## src/rtl/vme_slave_responder.sv

```systemverilog
// VMEbus A24/D16 slave: decodes window + AM, runs a req/ack local-bus handshake
// and drives DTACK*/BERR* and the D16 transceiver controls.
module vme_slave_responder #(
  parameter logic [22:0] BASE_ADDR      = 23'h400000,
  parameter logic [22:0] ADDR_MASK      = 23'h7F0000,
  parameter int unsigned TIMEOUT_CYCLES = 64
) (
  input  logic        clock,
  input  logic        reset,
  input  logic        vme_as,
  input  logic [1:0]  vme_ds,
  input  logic        vme_lword,
  input  logic        vme_write,
  input  logic [5:0]  vme_address_mod,
  input  logic [22:0] vme_address,
  input  logic        vme_iack,
  output logic        vme_dtack,
  output logic        vme_berr,
  output logic        data_oe,
  output logic        data_dir,
  output logic        local_req,
  output logic        local_write,
  output logic [22:0] local_addr,
  output logic [1:0]  local_be,
  input  logic        local_ack,
  input  logic        local_err,
  output logic        status_led
);

  localparam int CNT_W = $clog2(TIMEOUT_CYCLES + 1);
  localparam logic [CNT_W-1:0] CNT_LAST = CNT_W'(TIMEOUT_CYCLES - 1);
  localparam logic [CNT_W-1:0] CNT_MAX  = '1;

  typedef enum logic [1:0] {
    ST_IDLE   = 2'd0,
    ST_ACCESS = 2'd1,
    ST_DONE   = 2'd2
  } state_t;

  state_t           state_reg;
  logic [CNT_W-1:0] count_reg;

  // AS* and both DS* strobes are asynchronous; each bit gets its own 2-flop chain.
  logic [2:0] async_bits;
  logic [2:0] sync_bits;
  logic       as_s;
  logic [1:0] ds_s;

  assign async_bits = {vme_as, vme_ds};

  generate
    for (genvar gi = 0; gi < 3; gi++) begin : g_sync
      logic stage1_reg;
      logic stage2_reg;
      always_ff @(posedge clock) begin
        if (!reset) begin
          stage1_reg <= 1'b1;
          stage2_reg <= 1'b1;
        end else begin
          stage1_reg <= async_bits[gi];
          stage2_reg <= stage1_reg;
        end
      end
      assign sync_bits[gi] = stage2_reg;
    end
  endgenerate

  assign as_s = sync_bits[2];
  assign ds_s = sync_bits[1:0];

  logic match;
  logic am_ok;
  logic strobe;

  assign match  = ((vme_address & ADDR_MASK) == (BASE_ADDR & ADDR_MASK)) && vme_iack;
  assign am_ok  = (vme_address_mod == 6'h39) || (vme_address_mod == 6'h3A) ||
                  (vme_address_mod == 6'h3D) || (vme_address_mod == 6'h3E);
  assign strobe = !as_s && (ds_s != 2'b11);

  always_ff @(posedge clock) begin
    if (!reset) begin
      state_reg   <= ST_IDLE;
      count_reg   <= '0;
      vme_dtack   <= 1'b1;
      vme_berr    <= 1'b1;
      data_oe     <= 1'b1;
      data_dir    <= 1'b1;
      local_req   <= 1'b0;
      local_write <= 1'b0;
      local_addr  <= '0;
      local_be    <= '0;
      status_led  <= 1'b0;
    end else begin
      case (state_reg)
        ST_IDLE: begin
          if (strobe) begin
            if (match && am_ok && vme_lword) begin
              state_reg   <= ST_ACCESS;
              count_reg   <= '0;
              local_req   <= 1'b1;
              local_addr  <= vme_address;
              local_write <= ~vme_write;
              local_be    <= ~ds_s;
              data_dir    <= ~vme_write;
              data_oe     <= 1'b0;
              status_led  <= 1'b1;
            end else if (match) begin
              // Selected but D32 or an unsupported AM: refuse with BERR, no local access.
              state_reg  <= ST_DONE;
              vme_berr   <= 1'b0;
              status_led <= 1'b1;
            end else begin
              state_reg <= ST_DONE;
            end
          end
        end

        ST_ACCESS: begin
          if (count_reg != CNT_MAX) begin
            count_reg <= count_reg + 1'b1;
          end
          if (local_err) begin
            state_reg <= ST_DONE;
            vme_berr  <= 1'b0;
            local_req <= 1'b0;
          end else if (local_ack) begin
            state_reg <= ST_DONE;
            vme_dtack <= 1'b0;
            local_req <= 1'b0;
          end else if (count_reg == CNT_LAST) begin
            state_reg <= ST_DONE;
            vme_berr  <= 1'b0;
            local_req <= 1'b0;
          end
        end

        ST_DONE: begin
          // Wait for the master to lift both data strobes; AS may stay low for RMW.
          if (ds_s == 2'b11) begin
            state_reg   <= ST_IDLE;
            count_reg   <= '0;
            vme_dtack   <= 1'b1;
            vme_berr    <= 1'b1;
            data_oe     <= 1'b1;
            data_dir    <= 1'b1;
            local_write <= 1'b0;
            local_addr  <= '0;
            local_be    <= '0;
            status_led  <= 1'b0;
          end
        end

        default: begin
          state_reg <= ST_IDLE;
        end
      endcase
    end
  end

endmodule

```

## config.mk

```make
export PLATFORM = asap7
export DESIGN_NAME = vme_slave_responder
export DESIGN_NICKNAME = d
export VERILOG_FILES = /design/src/rtl/vme_slave_responder.sv
export SDC_FILE = /design/constraint.sdc
export NUM_CORES = 1
export LEC_CHECK = 0
export ABC_CLOCK_PERIOD_IN_PS = 300
export CAP_MARGIN = 20
export CORE_MARGIN = 1
export CORE_UTILIZATION = 46
export CORNER = TC
export DETAILED_ROUTE_END_ITERATION = 8
export DONT_BUFFER_PORTS = 1
export HOLD_SLACK_MARGIN = 15.0
export PLACE_DENSITY = 0.67
export SLEW_MARGIN = 20
export SYNTH_ARGS = -nofsm -noshare
export SYNTH_HDL_FRONTEND = slang
export SYNTH_SLANG_ARGS = --single-unit
export TNS_END_PERCENT = 1
```

## constraint.sdc

```tcl
# times in ps, capacitances in fF
create_clock -name clock -period 300 [get_ports clock]
set_input_delay 60 -clock clock [delete_from_list [all_inputs] [get_ports clock]]
set_output_delay 60 -clock clock [all_outputs]
set_load 10 [all_outputs]
```

==> results of run 1 <==
[critical path, stage by stage (launching register included)]
cell	delay, ps
DFFHQNx1	68
OA211x2	46
AO211x2	29
NAND2x1	38
NOR2x1	27
BUFx3	35
AO21x2	31
[routing by layer]
layer / vias to the layer above / wire length [um] / part of all wire
M3: 138 / 275 / 0.44
M4: 30 / 69 / 0.11
M7: - / 0 / 0
M6: 0 / 0 / 0
M5: 0 / 25 / 0.040
M1: 930 / - / -
M2: 1258 / 258 / 0.41
[metrics by stage]
step / power [W] / instances / cell area (um2) / setup WS, ps
after floorplan: 0.000211 / 258 / 32.5 / 20.6
after global placement: 0.000208 / 313 / 33.8 / 21.4
after detailed placement: 0.000209 / 313 / 33.8 / 19.6
after CTS: 0.000302 / 341 / 36.0 / 21.6
after global routing: 0.000308 / 344 / 36.2 / 14.2
final: 0.000300 / 344 / 36.2 / 20.8
[path summary, 6_finish.rpt]
kind	start	end	slack (ps)
max	state_reg[1]	local_addr[1]	21
min	reset	local_addr[9]	19
max reg2reg	state_reg[1]	local_addr[1]	21
min reg2reg	g_sync[1].stage1_reg	g_sync[1].stage2_reg	44
[cell type report]
class                           instances  area (um2)  area share
Tap cell                               60        1.75      0.0483
Sequential cell                        47        13.7       0.378
Multi-Input combinational cell        151        15.3       0.423
Timing Repair Buffer                   35        2.83      0.0781
Clock buffer                            7       0.685      0.0189
Inverter                               44        1.92      0.0531
[power breakdown]
group	switching [W]	internal, W	total (W)
combinational	0.0000102	0.0000109	0.0000211
clock	0.0000566	0.0000371	0.0000937
sequential	0.000000832	0.000185	0.000185
[logic make-up (layout without fill, tap and decap cells)]
group | after synthesis | after routing | synth area share
AOI/OAI and AO/OA | 69 | 69 | 0.243
DFF | 47 | 47 | 0.422
and+or+nand+nor | 81 | 81 | 0.223
buffers and inverters | 60 | 86 | 0.107
xor gates and xnor gates | 1 | 1 | 0.00493
[cell usage after synthesis, drive strengths merged]
cell,n,share of area
AND3,34,0.092
AOI21,2,0.0072
OAI21,6,0.022
AOI221,2,0.013
BUF,16,0.048
AO21,22,0.068
AO32,2,0.0072
NOR2,7,0.019
AND2,4,0.011
OA211,24,0.086
AO211,1,0.0072
AOI211,1,0.0054
NAND2,10,0.027
OR3,7,0.019
OR4,5,0.016
OA21,9,0.028
DFFHQN,47,0.42
AND4,3,0.0094
XOR2,1,0.0049
OR5,2,0.0072
OR2,9,0.024
INV,44,0.059
==> flow_metrics.py, run 1 <==
metrics = {
    "outcome": {
        "outcome": "finished clean",
    },
    "cells_and_area": {
        "areaGrowthSynthToFinish_pct": 11.4,
        "drive_gt1_frac": 0.384,
        "final_cell_mix": "47 x DFFHQNx1, 44 x INVx1, 34 x AND3x1",
        "nFillCells": 355,
        "utilization": 0.534,
        "diodes": 0,
        "mostFrequentLayoutCell": "DFFHQNx1",
        "largest_reg_flops": 23,
        "final_nets": 323,
    },
    "logic_synthesis": {
        "synth-seq-cells": 47,
        "syn_avg_cell_area_um2": 0.126,
        "postSynthCellCount": 258,
        "yosysUniqueCellTypes": 25,
        "yosysSeqAreaShare": 0.422,
        "yosys_warnings": 1,
        "synth_area_um2": 32.5,
        "synthesis.nets": 297,
    },
    "timing": {
        "timing.final.crit_share": 0.931,
        "setup-tns-final_ps": 0,
        "worst_slew_pin_slew_ps": 106,
        "finalSetupViolCount": 0,
        "slew_headroom": 0.670,
        "holdWs_ps": 18.5,
        "hold_viol_final": 0,
        "period_needed_ps": 279,
        "clock.fmax_mhz": 3580,
        "report.final.slew_viol_count": 0,
        "fin_skew_ps": 5.06,
        "rsz0062_at_grt": "no",
    },
    "cts": {
        "cts_tree": "done",
        "cts_hold_buf": 21,
        "clock-sinks": 47,
        "root_buffer": "BUFx2",
        "clk_path_buf_depth": 2,
        "cts_buffers": 5,
        "postCtsSetupBuffers": 0,
        "postCtsResizedCells": 0,
        "insertion_delay_ps": 55,
        "cts.htree.levels": 2,
        "path_clk_slew_ps": 41,
    },
    "setup_path": {
        "worstPathRequired_ps": 356,
        "cp_max_fo": 15,
        "start_kind": "flop",
        "r2r_cells": 6,
        "cp.arrival_ps": 336,
        "crit_type": "flop to flop",
        "worstSetupEndpointType": "flop",
    },
    "die": {
        "start_util": 0.479,
        "dieArea_um2": 108,
        "coreArea_um2": 67.8,
        "die_y_um": 10.4,
        "die_w_um": 10.4,
        "num_rows": 30,
        "ios": 71,
    },
    "detailed_routing": {
        "drtIter0Drc": 67,
        "totalWireLength_um": 629,
        "via_count": 2356,
        "drc": 0,
        "antenna_left": 0,
        "vias_per_cell": 6.85,
        "drtPass1Iterations": 4,
        "avgRoutedWirePerCell_um": 1.83,
    },
    "power": {
        "power_density_mw_per_mm2": 8290,
        "p_leak_nw": 34.8,
        "vdd_drop_max_mv": 1.83,
    },
    "global_route": {
        "use_m3": 0.128,
        "m4_usage": 0.0355,
        "grt_overflow_total": 0,
        "grt_util_m2": 0.159,
        "grt_pass1_vias": 2135,
        "grt_usage": 0.0702,
        "grt_pass1_wl_um": 993,
        "top_usage_layer": "M2",
        "grt_max_degree": 46,
    },
    "run": {
        "drv_cap": 0,
    },
    "min_path": {
        "hold_path_class": "input pin to flop",
        "hold_depth": 2,
    },
    "placed_design": {
        "port_buffers": 0,
        "gp_congestion": 0.520,
        "hpwl_um": 433,
    },
}
(Power assumes the default switching activity.)
==> run 2: changes to the inputs <==
--- a/config.mk
+++ b/config.mk
@@ -14,7 +14,7 @@
 export DONT_BUFFER_PORTS = 1
 export HOLD_SLACK_MARGIN = 15.0
 export PLACE_DENSITY = 0.67
-export SLEW_MARGIN = 20
+export REMOVE_ABC_BUFFERS = 1
 export SYNTH_ARGS = -nofsm -noshare
 export SYNTH_HDL_FRONTEND = slang
 export SYNTH_SLANG_ARGS = --single-unit
==> run 2 against run 1 <==
Effect of this change:
- core utilization barely moved
- critical endpoint is now local_addr[5]
- combinational power barely moved
- largest power group unchanged
- worst hold slack improved by 0.33 ps
- largest cell class unchanged
- global-route usage barely moved
==> flow_metrics.py, run 2 (synthesized netlist as in run 1, its figures left out) <==
metrics = {
    "setup_path": {
        "crit_type": "flop to flop",
        "cp_max_fo": 18,
        "start_kind": "flop",
        "cp.arrival_ps": 317,
        "worstSetupEndpointType": "flop",
        "worstPathRequired_ps": 346,
    },
    "placed_design": {
        "dpl.cell_count": 311,
        "port_buffers": 0,
        "placed_area_um2": 33.5,
        "gp_congestion": 0.514,
        "hpwl_um": 425,
    },
    "detailed_routing": {
        "wl_m4_um": 74,
        "via_count": 2288,
        "vias_per_cell": 6.63,
        "wl_m2_um": 259,
        "drtPass1Iterations": 3,
        "totalWireLength_um": 618,
        "wl_m3_um": 256,
        "drc": 0,
        "antenna_left": 0,
        "avgRoutedWirePerCell_um": 1.79,
        "drtIter0Drc": 91,
    },
    "timing": {
        "timing.final.crit_share": 0.902,
        "fin_skew_ps": 6.28,
        "report.final.slew_viol_count": 0,
        "finalSetupViolCount": 0,
        "hold_viol_final": 0,
        "rsz0062_at_grt": "no",
        "period_needed_ps": 271,
        "clock.fmax_mhz": 3690,
        "slew_headroom": 0.671,
        "worst_slew_pin_slew_ps": 105,
    },
    "power": {
        "vdd_drop_max_mv": 2.32,
        "power_density_mw_per_mm2": 8370,
        "p_leak_nw": 34.4,
    },
    "outcome": {
        "outcome": "finished clean",
    },
    "die": {
        "die_w_um": 10.4,
        "num_rows": 30,
        "die_y_um": 10.4,
        "start_util": 0.479,
        "ios": 71,
        "coreArea_um2": 67.8,
        "dieArea_um2": 108,
    },
    "cts": {
        "clock-sinks": 47,
        "root_buffer": "BUFx2",
        "cts.htree.levels": 2,
        "cts_tree": "done",
        "clk_path_buf_depth": 2,
        "cts_buffers": 5,
        "insertion_delay_ps": 57,
        "path_clk_slew_ps": 45,
    },
    "cells_and_area": {
        "fin_area_um2": 36.2,
        "diodes": 0,
        "utilization": 0.534,
        "largest_reg_flops": 23,
        "mostFrequentLayoutCell": "DFFHQNx1",
        "final_cell_mix": "47 x DFFHQNx1, 44 x INVx1, 34 x AND3x1",
        "areaGrowthSynthToFinish_pct": 11.3,
        "drive_gt1_frac": 0.386,
        "final_nets": 323,
        "instances_no_fill": 345,
    },
    "min_path": {
        "hold_path_class": "input pin to flop",
    },
    "global_route": {
        "grt_usage": 0.0698,
        "grt_pass1_vias": 2125,
        "grt_overflow_total": 0,
        "grt_max_degree": 47,
        "grt_pass1_wl_mm": 1.01,
    },
    "run": {
        "drv_cap": 0,
    },
}
## run 2: power by group
| part | internal, W | switching (W) |
|---|---|---|
| Combinational | 0.0000109 | 0.0000102 |
| Clock | 0.0000347 | 0.0000618 |
| Sequential | 0.000184 | 0.000000719 |
| Total | 0.000230 | 0.0000728 |
## run 2: per-stage QoR
step                      setup TNS [ps]  setup WS [ps]  total power, W  hold slack [ps]
after floorplan                    -1477          -62.9        0.000206             45.1
after global placement                 0           21.0        0.000208             45.8
after detailed placement               0           21.6        0.000208             46.4
after CTS                              0           30.2        0.000304             15.4
after global routing                   0           21.0        0.000312             17.6
final                                  0           29.3        0.000303             18.8
## run 2: worst paths after layout
kind                                      startpoint             to  slack, ps  depth (start not counted)
worst max-delay path                    state_reg[1]  local_addr[5]         29                          6
worst min-delay path                           reset   count_reg[3]         19                          2
worst max register to register          state_reg[1]  local_addr[5]         29                          6
worst min register to register  g_sync[2].stage1_reg           as_s         45                          1
## run 2: layout make-up
cell class | instances | area [um2]
tap | 60 | 1.75
fill | 361 | 31.6
clock buffer | 6 | 0.569
sequential | 47 | 13.7
timing repair buffer | 35 | 2.74
multi-input combinational | 151 | 15.3
clock inverter | 2 | 0.175
inverter | 44 | 1.92
## run 2: routing by layer
| layer | global-route usage | vias up | share of wire |
|---|---|---|---|
| M3 | 0.120 | 141 | 0.41 |
| M1 | - | 931 | - |
| M4 | 0.0358 | 27 | 0.12 |
| M5 | 0.0204 | 0 | 0.044 |
| M2 | 0.168 | 1189 | 0.42 |
| M6 | 0 | 0 | 0 |
| M7 | 0 | - | 0 |
## run 2: worst max-delay path, stage by stage (launching register included)
cell,delay (ps)
DFFHQNx1,64
OA211x2,44
AO211x2,30
NAND2x1,26
BUFx3,40
OA211x2,35
AO21x2,17
## run 2: what timing repair did
item                                   in CTS  in global routing
hold buffers                               21                  5
setup endpoints to repair                   0                  0
gates resized for setup                     0                  0
setup buffers                               0                  0
endpoints found under the hold margin      35                  5
==> run 3: changes to the inputs <==
--- a/config.mk
+++ b/config.mk
@@ -5,7 +5,7 @@
 export SDC_FILE = /design/constraint.sdc
 export NUM_CORES = 1
 export LEC_CHECK = 0
-export ABC_CLOCK_PERIOD_IN_PS = 300
+export ABC_AREA = 1
 export CAP_MARGIN = 20
 export CORE_MARGIN = 1
 export CORE_UTILIZATION = 46
==> run 3 against run 2 <==
Effect of this change:
- via count decreased by 0.31%
- count of clock-buffer cells in the layout up 2
- final area up 11%
- global-route usage decreased by 0.39 points
- register-to-register slack lost 12 ps
- routed wire length shrank 1.1%
- flip-flop and latch count unchanged
- worst hold slack improved by 0.77 ps
- worst setup slack got worse by 12 ps
- first-iteration DRC count shrank 13%
- largest power group unchanged
==> flow_metrics.py, run 3 <==
metrics = {
    "cells_and_area": {
        "largest_reg_flops": 23,
        "nFillCells": 417,
        "final_nets": 361,
        "instances_no_fill": 387,
        "mostFrequentLayoutCell": "INVx1",
        "drive_gt1_frac": 0.220,
        "areaGrowthSynthToFinish_pct": 7.99,
        "diodes": 0,
        "fin_area_um2": 40.0,
        "final_cell_mix": "55 x INVx1, 47 x DFFHQNx1, 46 x NAND2x1",
    },
    "timing": {
        "timing.final.crit_share": 0.941,
        "layout_setup_ws_ps": 17.8,
        "period_needed_ps": 282,
        "fin_skew_ps": 5.76,
        "report.final.slew_viol_count": 0,
        "worst_slew_pin_slew_ps": 113,
        "holdWs_ps": 19.6,
        "clock.fmax_mhz": 3540,
        "slew_headroom": 0.648,
        "rsz0062_at_grt": "no",
        "finalSetupViolCount": 0,
        "hold_viol_final": 0,
    },
    "outcome": {
        "outcome": "finished clean",
    },
    "global_route": {
        "grt_usage": 0.0659,
        "grt_max_degree": 23,
        "grt_pass1_vias": 2359,
        "grt_overflow_total": 0,
        "grt_pass1_wl_mm": 1.05,
    },
    "die": {
        "die_w_um": 11.0,
        "num_rows": 32,
        "start_util": 0.481,
        "die_y_um": 11.0,
        "coreArea_um2": 77.0,
        "ios": 71,
        "dieArea_um2": 120,
    },
    "setup_path": {
        "cp.arrival_ps": 323,
        "crit_family": "simple AND/OR/NAND/NOR gates",
        "crit_type": "flop to flop",
        "r2r_cells": 8,
        "path_buf_inv": 1,
        "crit_slowest_cell": "DFFHQNx1",
        "cp_max_fo": 22,
        "reg2reg_from": "state_reg[0]",
        "start_kind": "flop",
        "cp-startpoint": "state_reg[0]",
        "worstSetupEndpointType": "flop",
        "crit_chain": "INVx3 -> NOR2x2 -> NAND2x2 -> NAND2x2 -> NOR2x2 -> AND2x4 -> NAND2x1 -> AOI21x1",
        "cpPeakStageDelay_ps": 79,
        "crit_cells": 8,
        "worstPathRequired_ps": 340,
    },
    "cts": {
        "path_clk_slew_ps": 43,
        "root_buffer": "BUFx2",
        "cts_buffers": 5,
        "cts.htree.levels": 2,
        "clock-sinks": 47,
        "insertion_delay_ps": 56,
        "clk_path_buf_depth": 2,
        "cts_tree": "done",
        "postCtsResizedCells": 0,
    },
    "logic_synthesis": {
        "synth_largest_area_cell": "DFFHQNx1",
        "yosys-top-cells-area": "DFFHQNx1 37%, NAND2x1 11%, AOI21x1 9.8%",
        "synth_area_um2": 37.0,
        "syn_avg_cell_area_um2": 0.119,
        "synth_most_common_cell": "INVx1",
        "yosysUniqueCellTypes": 23,
        "synth-seq-cells": 47,
        "synthTopCellsByCount": "56 x INVx1, 47 x DFFHQNx1, 46 x NAND2x1",
        "synth_top_area_share": 0.370,
        "synthFlopType": "DFFHQNx1",
        "yosysSeqAreaShare": 0.370,
        "synthArstFlopShare": 0,
        "postSynthCellCount": 311,
        "yosys_warnings": 1,
    },
    "placed_design": {
        "hpwl_um": 456,
        "placed_area_um2": 38.3,
        "port_buffers": 0,
        "dpl.cell_count": 370,
        "dp_slack_ps": 27.0,
        "gp_congestion": 0.505,
    },
    "detailed_routing": {
        "wl_m4_um": 68,
        "vias_per_cell": 5.89,
        "drtPass1Iterations": 4,
        "drtIter0Drc": 79,
        "via_count": 2281,
        "wl_m2_um": 250,
        "avgRoutedWirePerCell_um": 1.58,
        "drc": 0,
        "totalWireLength_um": 611,
        "wl_m3_um": 264,
        "antenna_left": 0,
    },
    "min_path": {
        "hold_path_class": "input pin to flop",
        "hold_depth": 2,
        "hp-start": "vme_as",
    },
    "power": {
        "power_density_mw_per_mm2": 8590,
        "vdd_drop_max_mv": 3.47,
        "p_leak_nw": 35.5,
        "power_w": 0.000344,
    },
    "run": {
        "drv_cap": 0,
    },
}
## run 3: cell types whose count changed in the layout (fill, tap and decap cells not counted), sizes merged, moves of 5 or more
cell,change
NAND2,+38
AND3,-32
AOI21,+29
AND2,+21
NOR2,+20
BUF,-17
OA211,-17
INV,+12
OAI21,+10
OA21,-8
OR3,-7
OR2,-6
AO21,+5
OR4,-5
## run 3: area by class of cell
class | instances | area [um2] | share of cell area
sequential | 47 | 13.7 | 0.343
clock buffer | 8 | 1.08 | 0.0270
multi-input combinational | 194 | 19.4 | 0.486
inverter | 58 | 2.60 | 0.0649
tap | 64 | 1.87 | 0.0467
timing repair buffer | 16 | 1.33 | 0.0332
## run 3: where the power goes
part	total (W)	leakage, nW	internal, W	switching [W]
Clock	0.000127	1.43	0.0000672	0.0000594
Sequential	0.000186	10.3	0.000185	0.000000833
Combinational	0.0000315	23.8	0.0000120	0.0000194
## run 3: final timing paths
kind	endpoint	slack, ps
worst max-delay path	local_addr[4]	18
worst min register to register	g_sync[1].stage2_reg	42
worst max register to register	local_addr[4]	18
worst min-delay path	g_sync[2].stage1_reg	20
## run 3: logic make-up (layout without fill, tap and decap cells)
kind of cell / count (synthesis) / in the layout / synth area share
buf+inv: 70 / 82 / 0.106
flops: 47 / 47 / 0.370
xor+xnor: 4 / 4 / 0.0173
simple gates: 108 / 108 / 0.270
compound gates: 82 / 82 / 0.237
## run 3: stage by stage
step | util | TNS, ps
2_1_floorplan | - | -152
3_3_place_gp | 0.497 | 0
3_5_place_dp | 0.497 | 0
4_1_cts | 0.519 | 0
5_1_grt | 0.520 | 0
6_report | 0.520 | 0
## run 3: timing repair
action / in CTS / in global routing
hold buffers: 8 / 1
endpoints found under the setup margin: 0 / 0
endpoints found under the hold margin: 10 / 2
setup buffers: 0 / 0
## run 3: per-layer routing
layer,global-route usage,share of wire,up-vias
M1,-,-,978
M4,0.0337,0.11,32
M3,0.120,0.43,106
M7,0,0,-
M5,0.0202,0.044,0
M6,0,0,0
M2,0.149,0.41,1165
